**src/rtl/UART_pkg.sv**
```systemverilog
// Shared types and defaults for the UART TX/RX scheduler.
package UART_pkg;

    localparam int UART_DATA_W    = 8;
    localparam int DEF_FIFO_DEPTH = 16;
    localparam int DEF_GAP_CYCLES = 2;

    typedef enum logic [2:0] {
        IDLE,
        LOAD,
        SEND,
        WAIT_BUSY,
        WAIT_DONE,
        GAP
    } sched_state_t;

endpackage

```
**src/rtl/uart_sched_fifo.sv**
```systemverilog
// TX byte FIFO for the UART scheduler: registered full/empty, combinational head,
// and a drop strobe when a push is refused because the FIFO is full.
module uart_sched_fifo
    import UART_pkg::*;
#(
    parameter int DEPTH = DEF_FIFO_DEPTH
) (
    input  logic                   clk,
    input  logic                   rst,
    input  logic                   push,
    input  logic [UART_DATA_W-1:0] din,
    input  logic                   pop,
    output logic [UART_DATA_W-1:0] head,
    output logic                   full,
    output logic                   empty,
    output logic                   drop
);

    localparam int AW = $clog2(DEPTH);
    localparam int CW = AW + 1;

    logic [UART_DATA_W-1:0] mem [DEPTH];
    logic [AW-1:0]          wr_ptr;
    logic [AW-1:0]          rd_ptr;
    logic [CW-1:0]          count;
    logic [CW-1:0]          count_next;
    logic                   push_ok;
    logic                   pop_ok;

    // A pop in the same cycle frees the slot a full-FIFO push needs.
    assign pop_ok  = pop && !empty;
    assign push_ok = push && (!full || pop_ok);
    assign drop    = push && !push_ok;
    assign head    = mem[rd_ptr];

    always_comb begin
        count_next = count + CW'(push_ok) - CW'(pop_ok);
    end

    always_ff @(posedge clk) begin
        if (push_ok) begin
            mem[wr_ptr] <= din;
        end
    end

    always_ff @(posedge clk or negedge rst) begin
        if (!rst) begin
            wr_ptr <= '0;
            rd_ptr <= '0;
            count  <= '0;
            full   <= 1'b0;
            empty  <= 1'b1;
        end else begin
            if (push_ok) begin
                wr_ptr <= wr_ptr + 1'b1;
            end
            if (pop_ok) begin
                rd_ptr <= rd_ptr + 1'b1;
            end
            count <= count_next;
            full  <= (count_next == CW'(DEPTH));
            empty <= (count_next == '0);
        end
    end

endmodule

```
**src/rtl/uart_tx_rx_scheduler.sv**
```systemverilog
// CPU-side scheduler for a full-duplex UART: queues TX bytes and holds RX bytes.
// Define UART_SCHED_PARITY_DROP_EN to discard parity-errored RX bytes (rx_perr then sticky).
module uart_tx_rx_scheduler
    import UART_pkg::*;
#(
    parameter int FIFO_DEPTH = DEF_FIFO_DEPTH,
    parameter int GAP_CYCLES = DEF_GAP_CYCLES
) (
    input  logic                   clk,
    input  logic                   rst,
    input  logic                   wr_en,
    input  logic [UART_DATA_W-1:0] wr_data,
    input  logic                   rd_en,
    input  logic                   clr_flags,
    input  logic                   tx_idle,
    input  logic                   rx_done,
    input  logic [UART_DATA_W-1:0] Rx_Data,
    input  logic                   parity_error,
    output logic                   tx_send,
    output logic                   tx_send_en,
    output logic [UART_DATA_W-1:0] Tx_Data,
    output logic                   rx_data_clf,
    output logic [UART_DATA_W-1:0] rx_byte,
    output logic                   rx_ready,
    output logic                   rx_perr,
    output logic                   rx_overrun,
    output logic                   tx_overflow,
    output logic                   tx_full,
    output logic                   tx_empty,
    output logic                   tx_busy
);

    localparam int GW = (GAP_CYCLES > 1) ? $clog2(GAP_CYCLES) : 1;
    localparam logic [GW-1:0] GAP_LAST = GW'((GAP_CYCLES > 0) ? GAP_CYCLES - 1 : 0);

    sched_state_t           state;
    logic [GW-1:0]          gap_cnt;
    logic [UART_DATA_W-1:0] fifo_head;
    logic                   fifo_pop;
    logic                   fifo_drop;
    logic                   rx_take;

    uart_sched_fifo #(
        .DEPTH (FIFO_DEPTH)
    ) u_fifo (
        .clk   (clk),
        .rst   (rst),
        .push  (wr_en),
        .din   (wr_data),
        .pop   (fifo_pop),
        .head  (fifo_head),
        .full  (tx_full),
        .empty (tx_empty),
        .drop  (fifo_drop)
    );

    assign fifo_pop   = (state == LOAD);
    assign tx_send_en = tx_send;
    assign tx_busy    = (state != IDLE) || !tx_empty;

    always_ff @(posedge clk or negedge rst) begin
        if (!rst) begin
            state   <= IDLE;
            gap_cnt <= '0;
            tx_send <= 1'b0;
            Tx_Data <= '0;
        end else begin
            tx_send <= 1'b0;
            case (state)
                IDLE: begin
                    if (!tx_empty && tx_idle) begin
                        state <= LOAD;
                    end
                end
                LOAD: begin
                    Tx_Data <= fifo_head;
                    tx_send <= 1'b1;
                    state   <= SEND;
                end
                SEND: begin
                    state <= WAIT_BUSY;
                end
                WAIT_BUSY: begin
                    if (!tx_idle) begin
                        state <= WAIT_DONE;
                    end
                end
                WAIT_DONE: begin
                    if (tx_idle) begin
                        gap_cnt <= '0;
                        state   <= (GAP_CYCLES == 0) ? IDLE : GAP;
                    end
                end
                GAP: begin
                    if (gap_cnt == GAP_LAST) begin
                        state <= IDLE;
                    end else begin
                        gap_cnt <= gap_cnt + 1'b1;
                    end
                end
                default: begin
                    state <= IDLE;
                end
            endcase
        end
    end

`ifdef UART_SCHED_PARITY_DROP_EN
    assign rx_take = rx_done && !parity_error;
`else
    assign rx_take = rx_done;
`endif

    always_ff @(posedge clk or negedge rst) begin
        if (!rst) begin
            rx_data_clf <= 1'b0;
            rx_byte     <= '0;
            rx_ready    <= 1'b0;
            rx_perr     <= 1'b0;
            rx_overrun  <= 1'b0;
            tx_overflow <= 1'b0;
        end else begin
            rx_data_clf <= rx_done;
            if (rx_take) begin
                rx_byte  <= Rx_Data;
                rx_ready <= 1'b1;
            end else if (rd_en) begin
                rx_ready <= 1'b0;
            end
            // A read in the same cycle means the old byte was consumed, not lost.
            if (rx_take && rx_ready && !rd_en) begin
                rx_overrun <= 1'b1;
            end else if (clr_flags) begin
                rx_overrun <= 1'b0;
            end
            if (fifo_drop) begin
                tx_overflow <= 1'b1;
            end else if (clr_flags) begin
                tx_overflow <= 1'b0;
            end
`ifdef UART_SCHED_PARITY_DROP_EN
            if (rx_done && parity_error) begin
                rx_perr <= 1'b1;
            end else if (clr_flags) begin
                rx_perr <= 1'b0;
            end
`else
            if (rx_take) begin
                rx_perr <= parity_error;
            end
`endif
        end
    end

endmodule
```
**config.mk**
```make
export PLATFORM = ihp-sg13g2
export DESIGN_NAME = uart_tx_rx_scheduler
export DESIGN_NICKNAME = d
export VERILOG_FILES = /design/src/rtl/UART_pkg.sv /design/src/rtl/uart_sched_fifo.sv /design/src/rtl/uart_tx_rx_scheduler.sv
export SDC_FILE = /design/constraint.sdc
export NUM_CORES = 1
export LEC_CHECK = 0
export BUFFER_PORTS_ARGS = -buffer_cell sg13g2_buf_1
export CORE_UTILIZATION = 60
export CTS_BUF_LIST = sg13g2_buf_8 sg13g2_buf_16
export DETAILED_ROUTE_END_ITERATION = 10
export MAX_ROUTING_LAYER = Metal4
export PLACE_DENSITY = 0.82
export SKIP_LAST_GASP = 1
export SYNTH_ARGS = -nofsm -noshare
export SYNTH_HDL_FRONTEND = slang
export SYNTH_HIERARCHICAL = 1
export SYNTH_SLANG_ARGS = --single-unit
```
**constraint.sdc**
```tcl
create_clock -name clk -period 2.3 [get_ports clk]
set_clock_uncertainty 0.2 [all_clocks]
set_input_delay 0.23 -clock clk [delete_from_list [all_inputs] [get_ports clk]]
set_output_delay 0.23 -clock clk [all_outputs]
set_load 0.03 [all_outputs]
```
-- Yosys cells after proc, flatten, opt, wreduce, memory -nomap -nowiden
Memories as Yosys holds them, arrays and structs flattened. A register that Yosys moved wholly into a read port is not among the register bits.
Cells that the tools add are included.
- add/sub/neg operators: 5
- multipliers: 0
- divide/modulo/power cells: 0
- order comparisons: 0
- equal/unequal tests: 10
- shift operators: 0
- muxes and demuxes: 16
- bitwise gates (word level): 0
- reduce and logical (&&, ||, !) cells: 22
- operators with widths (operator ; count):
    $pmux W3 S6 ; 1
    $mux W3 ; 4
    $mux W1 ; 10
    $add A4 B1 Y4 const B ; 2
    $ne A2 B2 Y1 const B ; 4
    $reduce_bool A2 Y1 ; 4
    $eq A3 B2 Y1 const B ; 2
    $eq A3 B3 Y1 const B ; 2
    $logic_and A1 B1 Y1 ; 6
    $add A5 B1 Y5 ; 1
    $eq A5 B5 Y1 const B ; 1
    $logic_not A1 Y1 ; 5
    $logic_not A5 Y1 ; 1
    $sub A5 B1 Y5 ; 1
    $reduce_and A4 Y1 ; 1
    $eq A3 B1 Y1 const B ; 1
    $logic_not A3 Y1 ; 1
    $reduce_bool A3 Y1 ; 1
    $logic_or A1 B1 Y1 ; 2
    $pmux W1 S2 ; 1
    $reduce_and A2 Y1 ; 1
    $add A1 B1 Y1 const B ; 1
- register bits after elaboration: 33
- bits in latches: 0
- RAM bits: 128
- ROM bits: 0
- input bits: 24
- output and inout bits: 26
- word-level logic and storage cells: 68
- memories kept: 1
- memory list (memory ; depth ; width ; rd ports ; clocked after Yosys merged registers in ; wr ports ; line ; source):
    u_fifo.mem ; 16 ; 8 ; 1 ; 1 ; 1 ; uart_sched_fifo.sv:22 ; logic [UART_DATA_W-1:0] mem [DEPTH];

-- Logic depth before layout (Yosys ltp)
Gate-level depths: netlist (run 1).
- depth in word-level cells: 7
- depth in mapped cells: 10

-- Modules after synthesis
Netlist (run 1), hierarchy kept.
- modules (own cells, without submodules) (module ; instances ; cells an instance ; area an instance (µm²)):
    uart_sched_fifo ; 1 ; 498 ; 12230.5
    uart_tx_rx_scheduler ; 1 ; 75 ; 1865.1

-- Least setup slack after synthesis (run 1)
Ideal clock, no wire load.
- kind: reg-to-reg
- from: reg state[2]
- to: mem u_fifo.mem[7][1]
- library setup time: 123 ps
- arrival: 1320 ps
- required time: 1977 ps
- path slack: 657 ps
- cell stages (with the launch flop): 10
- path buffers: 1
- period minus slack after synthesis: 1643 ps
- cell sequence: dfrbpq_1 -> nor2_2 -> nand2_2 -> inv_1 -> nand2_2 -> a21o_2 -> nor3_2 -> and3_1 -> buf_8 -> mux2_2
- cells in the longest elaborated chain, start to end: 6
- ends and longest elaborated chain (element ; line ; source):
    start, declared ; uart_tx_rx_scheduler.sv:36 ; sched_state_t state;
    start signal, assigned ; uart_tx_rx_scheduler.sv:91 ; state <= (GAP_CYCLES == 0) ? IDLE : GAP;
    $eq A3 B1 Y1 ; uart_tx_rx_scheduler.sv:57 ; assign fifo_pop = (state == LOAD);
    net fifo_pop ; uart_tx_rx_scheduler.sv:39 ; logic fifo_pop;
    $logic_and A1 B1 Y1 ; uart_sched_fifo.sv:31 ; assign pop_ok = pop && !empty;
    $logic_or A1 B1 Y1 ; uart_sched_fifo.sv:32 ; assign push_ok = push && (!full || pop_ok);
    $logic_and A1 B1 Y1 ; uart_sched_fifo.sv:32 ;
    $mux W1 ; uart_sched_fifo.sv:41 ; if (push_ok) begin
    $mux W1 (not written as such) ; uart_sched_fifo.sv:42 ; mem[wr_ptr] <= din;
    end, declared ; uart_sched_fifo.sv:22 ;
The timed path passes the listed nets, and every way through them passes these cells.

-- Worst setup path in the final report (run 1)
- from: reg state[1]
- to: mem u_fifo.mem[11][3]
The elaborated chain is that of the path after synthesis.

==> results_tabular.tex, run 1 <==
\begin{tabular}{lr}
\hline
Metric & Value \\
\hline
\multicolumn{2}{l}{\textbf{Route}} \\
\quad DRC viols & 0 \\
\quad Routed vias & 4998 \\
\quad DRC violation total after the first TritonRoute iteration & $\sim$230 \\
\quad Iteration count of the initial detailed-routing pass & 4 \\
\quad Wire length after detailed routing & $\sim$25000 um \\
\quad Routed via count divided by cell count & between 6 and 7 \\
\quad Drt wl/cell & 29.69 um \\
\quad Number of nets with antenna violations after routing & 0 \\
\multicolumn{2}{l}{\textbf{Logic synthesis}} \\
\quad Basic-gate share of the synthesized area counting and, or, nand and nor cells & 6.475\% \\
\quad Cell Area, Synth & about 14000 um2 \\
\quad Register bit total from synthesis & 169 \\
\quad Cell count after synthesis & 573 \\
\quad Parity-gate share of the synthesized area counting xor and xnor cells & 1.236\% \\
\quad Number of warnings reported in the yosys synthesis log & 4 \\
\quad Compound-Gate Fraction of Synth Area & 3.408\% \\
\quad Dominant combinational cell family by area after synthesis & multiplexers \\
\quad Part of the Yosys area used for sequential elements & 58.74\% \\
\quad Multiplexer share of the synthesized area & 26.17\% \\
\quad Average instance area after synthesis & 24.60 um2 \\
\quad Number of distinct library cells after synthesis & 30 \\
\multicolumn{2}{l}{\textbf{Floorplan}} \\
\quad Initial standard-cell utilization of the core & between 60\% and 70\% \\
\quad Well-tap cell count & 0 \\
\quad Die H & 188.3 um \\
\quad Std-Cell Core Area & 23080 um2 \\
\quad Die span in x & 188.3 um \\
\quad Boundary Pins & 50 \\
\quad Die Area & 35450 um2 \\
\quad FP Rows & 40 \\
\multicolumn{2}{l}{\textbf{Global route}} \\
\quad Initial antenna violation count & 0 \\
\quad First-pass GRT wire length & 39260 um \\
\quad Global-route total usage across every layer & 13.38\% \\
\quad Overflow left after global routing & 0 \\
\quad Via count of the first global-routing pass & between 5000 and 6000 \\
\quad Pin count of the biggest net entering global routing & 17 \\
\multicolumn{2}{l}{\textbf{Run}} \\
\quad Max capacitance violation total & 0 \\
\multicolumn{2}{l}{\textbf{Cells and area}} \\
\quad Synthesis-to-layout area growth & 22.45\% \\
\quad Sequential cell area & 8279 um2 \\
\quad Antenna diode instance count & 0 \\
\quad Ratio of cells with drive above 1 in the final layout & 8.063\% \\
\quad Leading cell type in the layout, fill and taps excluded & dfrbpq\_1 \\
\quad Post-layout instance area & between 15000 and 20000 um2 \\
\quad Fillers & 859 \\
\quad Non-Filler Instances & 831 \\
\quad Leading cell types in the layout, fill and taps excluded & dfrbpq\_1 (169), mux2\_1 (142), tiehi (128) \\
\quad Multi-input gate area & 5256 um2 \\
\quad Post-layout utilization of the core & 74.79\% \\
\quad Total number of nets in the final design & 848 \\
\multicolumn{2}{l}{\textbf{Placement}} \\
\quad Pre-CTS WS & 0.3754 ns \\
\quad DP HPWL & 17620 um \\
\quad Number of placed instances, taps included & 745 \\
\quad Gp weighted congestion & $\sim$0.66 \\
\quad Placed cell areas & 15250 um2 \\
\quad Port Buffers & 49 \\
\multicolumn{2}{l}{\textbf{CTS}} \\
\quad Post-CTS sizing & 0 \\
\quad Clock transition time at the flip-flop clock pins of the worst setup and hold paths & 0.03 ns \\
\quad Count of buffers added by post-CTS timing repair for setup & 0 \\
\quad CTS sink count & 169 \\
\quad Max Root-Sink Buffers & 3 \\
\quad Clock latency reported for the late side of the worst-skew pair & 0.37 ns \\
\quad H-tree level count & 5 \\
\quad Cell chosen for the clock root & buf\_8 \\
\quad CTS tree & done \\
\quad TritonCTS buffer count & 49 \\
\multicolumn{2}{l}{\textbf{Worst setup path}} \\
\quad Setup crit end kind & flop \\
\quad Launch instance of the worst register-to-register path & state[1] \\
\quad Critical path origin & state[1] \\
\quad Worst Path Max Fanout & 8 \\
\quad Kind of start point of the critical path & flop \\
\quad Type of the worst setup path & reg2reg \\
\quad Endpoint arrival time on the critical path & about 2.0 ns \\
\quad Required time of the worst setup path & approximately 2.4 ns \\
\multicolumn{2}{l}{\textbf{Power}} \\
\quad Areal power density over the cells & 710.1 nW/um2 \\
\quad Leakage power figure & 511.9 nW \\
\quad Design Power & 12.26 mW \\
\quad Maximum ir drop on the vdd rail & $\sim$6.5 mV \\
\multicolumn{2}{l}{\textbf{Timing}} \\
\quad Highest achievable clock rate & just over 500 MHz \\
\quad Fin crit period & 1.958 ns \\
\quad Post-route worst setup slack & 0.3420 ns \\
\quad Max-fanout violation count & 1 \\
\quad Final slew viol count & 0 \\
\quad Period utilisation layout & 85.13\% \\
\quad Max transition margin & 80.75\% \\
\quad Final number of setup-violating endpoints & 0 \\
\quad Setup total negative slack & 0 ns \\
\quad Transition time at the pin with the least slew margin & 0.4826 ns \\
\quad Fin. Hold Viols & 0 \\
\quad Minimum hold slack & 0.1093 ns \\
\quad Setup repair after global routing missed its margin & no \\
\multicolumn{2}{l}{\textbf{Worst hold path}} \\
\quad Path type of the worst min-delay path & reg2reg \\
\quad Origin of the worst min-delay path & u\_fifo/count[4] \\
\multicolumn{2}{l}{\textbf{Outcome}} \\
\quad Run status & finished with violations \\
\quad Violated checks & fanout limit \\
\hline
\end{tabular}
[layout make-up]
type,count,share of cell area [%]
Sequential cell,169,47.97
Multi-Input combinational cell,338,30.45
Clock buffer,49,8.714
Timing Repair Buffer,128,6.885
Tie cell,128,5.382
Inverter,10,0.3154
Clock inverter,9,0.2838
[synth_stat cells]
cell type | count | area share [%]
buf_8 | 1 | 0.17
inv_1 | 10 | 0.39
a21o_2 | 1 | 0.10
buf_2 | 18 | 1.2
tiehi | 1 | 0.051
nand2b_1 | 16 | 1.0
and2_1 | 6 | 0.39
nand3_1 | 14 | 0.90
xor2_1 | 1 | 0.10
mux4_1 | 25 | 6.8
nand2_2 | 2 | 0.15
o21ai_1 | 17 | 1.1
mux2_1 | 142 | 18
and3_1 | 4 | 0.36
nand3b_1 | 1 | 0.090
nor2b_1 | 17 | 1.1
nand2_1 | 19 | 0.98
mux2_2 | 8 | 1.1
nor2_2 | 1 | 0.077
nor3_2 | 2 | 0.23
buf_1 | 29 | 1.5
a21oi_2 | 1 | 0.10
a21o_1 | 3 | 0.27
nor3_1 | 7 | 0.45
buf_4 | 7 | 0.72
a21oi_1 | 13 | 0.84
xnor2_1 | 11 | 1.1
nor2_1 | 14 | 0.72
dfrbpq_1 | 169 | 59
a22oi_1 | 13 | 1.0
[cell families (layout without fill, tap and decap cells)]
| family | count (synthesis) | count (layout) |
|---|---|---|
| and+or+nand+nor | 103 | 103 |
| DFF | 169 | 169 |
| buffers and inverters | 65 | 196 |
| xor gates and xnor gates | 12 | 12 |
| AOI/OAI and AO/OA | 48 | 48 |
| muxes | 175 | 175 |
| other | 1 | 128 |
[power breakdown]
group | internal [mW] | switching, mW
combinational | 1.67 | 1.22
clock | 2.07 | 0.963
sequential | 5.77 | 0.566
[routing by layer]
metal | wire length, um | up-vias | global-route usage (%)
Metal5 | 0 | - | -
Metal4 | 1069 | 0 | 0.2631
Metal3 | 10780 | 116 | 14.92
Metal2 | 12820 | 2313 | 24.49
Metal1 | - | 2569 | -
[flip-flops by register name, summed over array words and instances, names as in the netlist, 3 cells and up]
register       count
state              3
rx_byte            8
u_fifo/mem       128
u_fifo/rd_ptr      4
Tx_Data            8
u_fifo/count       5
u_fifo/wr_ptr      4
[critical path, cell delays in order, from the launching register on]
cell and delay, ns:
dfrbpq_1 0.23, nor2_2 0.10, nand2_2 0.07, inv_1 0.07, nand2_2 0.12, a21oi_2 0.14, nand3_1 0.26, nor3_2 0.40
mux2_1 0.25
[path summary, 6_finish.rpt]
kind	endpoint	slack, ns	depth (start not counted)
setup / recovery	u_fifo/mem[11][3]	0.34	8
hold / removal	u_fifo/count[4]	0.11	1
setup reg to reg	u_fifo/mem[11][3]	0.34	8
hold reg to reg	u_fifo/count[4]	0.11	1
max in group asynchronous	u_fifo/wr_ptr[0]	1.02	4
min in group asynchronous	rx_perr	0.34	2
[repair_timing]
item                                    4_1_cts  5_1_grt
endpoints found under the setup margin        0        0
hold endpoints to repair                     47        0
hold buffers                                 28        0
No activity file was read; power rests on OpenSTA's default activity.
==> run 2, diff against run 1 <==
--- a/config.mk
+++ b/config.mk
@@ -5,12 +5,12 @@
 export SDC_FILE = /design/constraint.sdc
 export NUM_CORES = 1
 export LEC_CHECK = 0
+export ABC_CLOCK_PERIOD_IN_PS = 2300
 export BUFFER_PORTS_ARGS = -buffer_cell sg13g2_buf_1
-export CORE_UTILIZATION = 60
-export CTS_BUF_LIST = sg13g2_buf_8 sg13g2_buf_16
+export CORE_UTILIZATION = 61
+export CTS_BUF_LIST = sg13g2_buf_4 sg13g2_buf_8
 export DETAILED_ROUTE_END_ITERATION = 10
-export MAX_ROUTING_LAYER = Metal4
-export PLACE_DENSITY = 0.82
+export PLACE_DENSITY = 0.84
 export SKIP_LAST_GASP = 1
 export SYNTH_ARGS = -nofsm -noshare
 export SYNTH_HDL_FRONTEND = slang
==> run 2 against run 1 <==
Against the previous run:
- the run still ends with fanout limit unresolved
- fmax is 2.7% higher
- count of clock-buffer cells in the layout stayed put
- critical endpoint is now u_fifo/mem[7][4]
- largest power group unchanged
- final area is 2.6% lower
- cell count is 1.1% lower
- flip-flop and latch count stayed put
- sequential power hardly changed
- total power is 5.1% lower
- global-route usage is 3.8 points lower
- largest cell class unchanged
- combinational power is 1% lower
==> results_tabular.tex, run 2 (synthesis results as in run 1) <==
\begin{tabular}{lr}
\hline
Metric & Value \\
\hline
\multicolumn{2}{l}{\textbf{Outcome}} \\
\quad Run status & finished with violations (unchanged) \\
\quad Violated checks & fanout limit (unchanged) \\
\multicolumn{2}{l}{\textbf{Timing}} \\
\quad Final number of setup-violating endpoints & 0 (unchanged) \\
\quad Max transition margin & 80.22\% (was 80.75\%) \\
\quad Final slew viol count & 0 (unchanged) \\
\quad Setup repair after global routing missed its margin & no (unchanged) \\
\quad Highest achievable clock rate & 524.3 MHz (was 510.7 MHz) \\
\quad Period utilisation layout & 82.92\% (was 85.13\%) \\
\quad Fin crit period & 1.907 ns (was 1.958 ns) \\
\quad Setup total negative slack & 0 ns (unchanged) \\
\quad Max-fanout violation count & 1 (unchanged) \\
\quad Transition time at the pin with the least slew margin & 0.4959 ns (was 0.4826 ns) \\
\quad Fin. Hold Viols & 0 (unchanged) \\
\multicolumn{2}{l}{\textbf{Worst setup path}} \\
\quad Type of the worst setup path & reg2reg (unchanged) \\
\quad Required time of the worst setup path & 2.28 ns (was 2.35 ns) \\
\quad Kind of start point of the critical path & flop (unchanged) \\
\quad Crit-path max cell delay & 0.29 ns (was 0.40 ns) \\
\quad Setup crit end kind & flop (unchanged) \\
\quad Worst Path Max Fanout & 8 (unchanged) \\
\quad Register-to-Register Setup Slack & 0.39 ns (was 0.34 ns) \\
\quad Endpoint arrival time on the critical path & 1.89 ns (was 2.00 ns) \\
\quad Cell-by-cell trace of the critical path & nor2\_2 > nand2\_2 > inv\_1 > nand2\_2 > a21o\_2 > nor3\_2 > and3\_1 > buf\_1 > mux2\_2 (was nor2\_2 > nand2\_2 > inv\_1 > nand2\_2 > a21oi\_2 > nand3\_1 > nor3\_2 > mux2\_1) \\
\quad Launch instance of the worst register-to-register path & state[1] (unchanged) \\
\quad Library cell contributing the largest single delay on the critical path & and3\_1 (was nor3\_2) \\
\quad Most used cell along the critical path & nand2\_2 (unchanged) \\
\quad Cell class contributing the biggest share of worst-path delay & simple AND/OR/NAND/NOR gates (unchanged) \\
\quad Worst-case reg-to-reg path depth & 9 (was 8) \\
\quad R2r endpoint & u\_fifo/mem[7][4] (was u\_fifo/mem[11][3]) \\
\quad Crit path buffers/inverters & 2 (was 1) \\
\multicolumn{2}{l}{\textbf{Cells and area}} \\
\quad Ratio of cells with drive above 1 in the final layout & 8.394\% (was 8.063\%) \\
\quad Max reg flops & 128 (unchanged) \\
\quad Register containing the most flip-flops in the final layout & u\_fifo/mem (unchanged) \\
\quad Antenna diode instance count & 0 (unchanged) \\
\quad Largest regs & u\_fifo/mem (128), Tx\_Data (8), rx\_byte (8) (unchanged) \\
\quad Fillers & 808 (was 859) \\
\quad Synthesis-to-layout area growth & 19.26\% (was 22.45\%) \\
\quad Non-Filler Instances & 822 (was 831) \\
\quad Leading cell type in the layout, fill and taps excluded & dfrbpq\_1 (unchanged) \\
\quad Leading cell types in the layout, fill and taps excluded & dfrbpq\_1 (169), mux2\_1 (142), tiehi (128) (unchanged) \\
\quad Total number of nets in the final design & 839 (was 848) \\
\multicolumn{2}{l}{\textbf{Worst hold path}} \\
\quad Origin of the worst min-delay path & wr\_en (was u\_fifo/count[4]) \\
\quad Number of stages on the worst hold path & 3 (was 1) \\
\quad Path type of the worst min-delay path & in2reg (was reg2reg) \\
\quad Hold endpoint & tx\_overflow (was u\_fifo/count[4]) \\
\multicolumn{2}{l}{\textbf{Global route}} \\
\quad Initial antenna violation count & 0 (unchanged) \\
\quad Pin count of the biggest net entering global routing & 17 (unchanged) \\
\quad Via count of the first global-routing pass & 5385 (was 5473) \\
\quad First-pass GRT wire length & 37760 um (was 39260 um) \\
\quad Overflow left after global routing & 0 (unchanged) \\
\quad Global-route total usage across every layer & 9.583\% (was 13.38\%) \\
\multicolumn{2}{l}{\textbf{Power}} \\
\quad Leakage power figure & 486.8 nW (was 511.9 nW) \\
\quad Areal power density over the cells & 691.7 nW/um2 (was 710.1 nW/um2) \\
\quad Maximum ir drop on the vdd rail & 6.095 mV (was 6.509 mV) \\
\multicolumn{2}{l}{\textbf{Floorplan}} \\
\quad Well-tap cell count & 0 (unchanged) \\
\quad Die span in x & 187.0 um (was 188.3 um) \\
\quad FP Rows & 39 (was 40) \\
\quad Initial standard-cell utilization of the core & 63.04\% (was 61.08\%) \\
\quad Die H & 187.0 um (was 188.3 um) \\
\quad Std-Cell Core Area & 22360 um2 (was 23080 um2) \\
\quad Boundary Pins & 50 (unchanged) \\
\quad Die Area & 34970 um2 (was 35450 um2) \\
\multicolumn{2}{l}{\textbf{Route}} \\
\quad Number of nets with antenna violations after routing & 0 (unchanged) \\
\quad Wire length after detailed routing & 24140 um (was 24670 um) \\
\quad Routed wire length on Metal4 & 490 um (was 1069 um) \\
\quad Routed via count divided by cell count & 6.017 (was 6.014) \\
\quad Wl on Metal2 & 12880 um (was 12820 um) \\
\quad DRC violation total after the first TritonRoute iteration & 308 (was 231) \\
\quad Iteration count of the initial detailed-routing pass & 4 (unchanged) \\
\quad DRC viols & 0 (unchanged) \\
\quad Drt wl/cell & 29.36 um (was 29.69 um) \\
\quad Routed length on Metal3 & 10770 um (was 10780 um) \\
\quad Routed vias & 4946 (was 4998) \\
\multicolumn{2}{l}{\textbf{Placement}} \\
\quad Gp weighted congestion & 0.4729 (was 0.6557) \\
\quad Number of placed instances, taps included & 741 (was 745) \\
\quad Port Buffers & 49 (unchanged) \\
\quad DP HPWL & 16960 um (was 17620 um) \\
\multicolumn{2}{l}{\textbf{CTS}} \\
\quad Max Root-Sink Buffers & 3 (unchanged) \\
\quad H-tree level count & 5 (unchanged) \\
\quad CTS tree & done (unchanged) \\
\quad TritonCTS buffer count & 49 (unchanged) \\
\quad CTS sink count & 169 (unchanged) \\
\quad Post-CTS sizing & 0 (unchanged) \\
\quad Clock latency reported for the late side of the worst-skew pair & 0.31 ns (was 0.37 ns) \\
\quad Cell chosen for the clock root & buf\_8 (unchanged) \\
\quad Clock transition time at the flip-flop clock pins of the worst setup and hold paths & 0.03 ns (about the same) \\
\multicolumn{2}{l}{\textbf{Run}} \\
\quad Max capacitance violation total & 0 (unchanged) \\
\hline
\end{tabular}
==> run 2: power breakdown <==
part           internal, mW  switching [mW]  total (mW)
combinational          1.66            1.18        2.85
sequential             5.77           0.574        6.34
clock                  1.57           0.871        2.44
==> run 2: stage by stage <==
stage	hold WS [ns]	power, mW	area, um2	setup slack [ns]	utilization [%]
finish	0.02770	11.63	16810	0.3928	75.18
global route	0.004129	12.12	16810	0.2604	75.18
CTS	0.001584	11.65	16810	0.4012	75.18
detailed placement	0.08646	9.174	15230	0.4130	68.11
global placement	0.07765	9.035	15230	0.5057	68.11
floorplan	0.06223	8.482	15020	0.6569	-
==> run 2: worst min-delay path, stage by stage <==
cell,delay [ns]
buf_1,0.09
and3_1,0.10
a21o_1,0.08
==> run 2: routing by layer <==
metal	up-vias	share of wire, %	global-route usage, %
Metal5	-	0	0
Metal1	2545	-	-
Metal4	0	2.0	0.1027
Metal2	2302	53	24.14
Metal3	99	45	15.03
==> run 2: worst max path at each step <==
stage / depth (start not counted) / end / from
floorplan: 9 / u_fifo/mem[7][1] / state[2]
detailed placement: 9 / u_fifo/mem[7][4] / state[2]
global placement: 9 / u_fifo/mem[7][4] / state[2]
global route: 9 / u_fifo/mem[3][7] / state[1]
CTS: 8 / u_fifo/mem[5][7] / state[1]
finish: 9 / u_fifo/mem[7][4] / state[1]
==> run 2: layout make-up <==
type	instances	area, um2	area share, %
sequential	169	8279	49.25
clock inverter	9	48.99	0.2914
clock buffer	49	1156	6.875
tie	128	929.0	5.526
timing repair buffer	119	1087	6.465
multi-input combinational	338	5256	31.27
inverter	10	54.43	0.3238
==> run 2: what timing repair did <==
item / 4_1_cts / 5_1_grt
hold buffers: 23 / 0
endpoints found under the hold margin: 41 / 0
setup buffers: 0 / 0
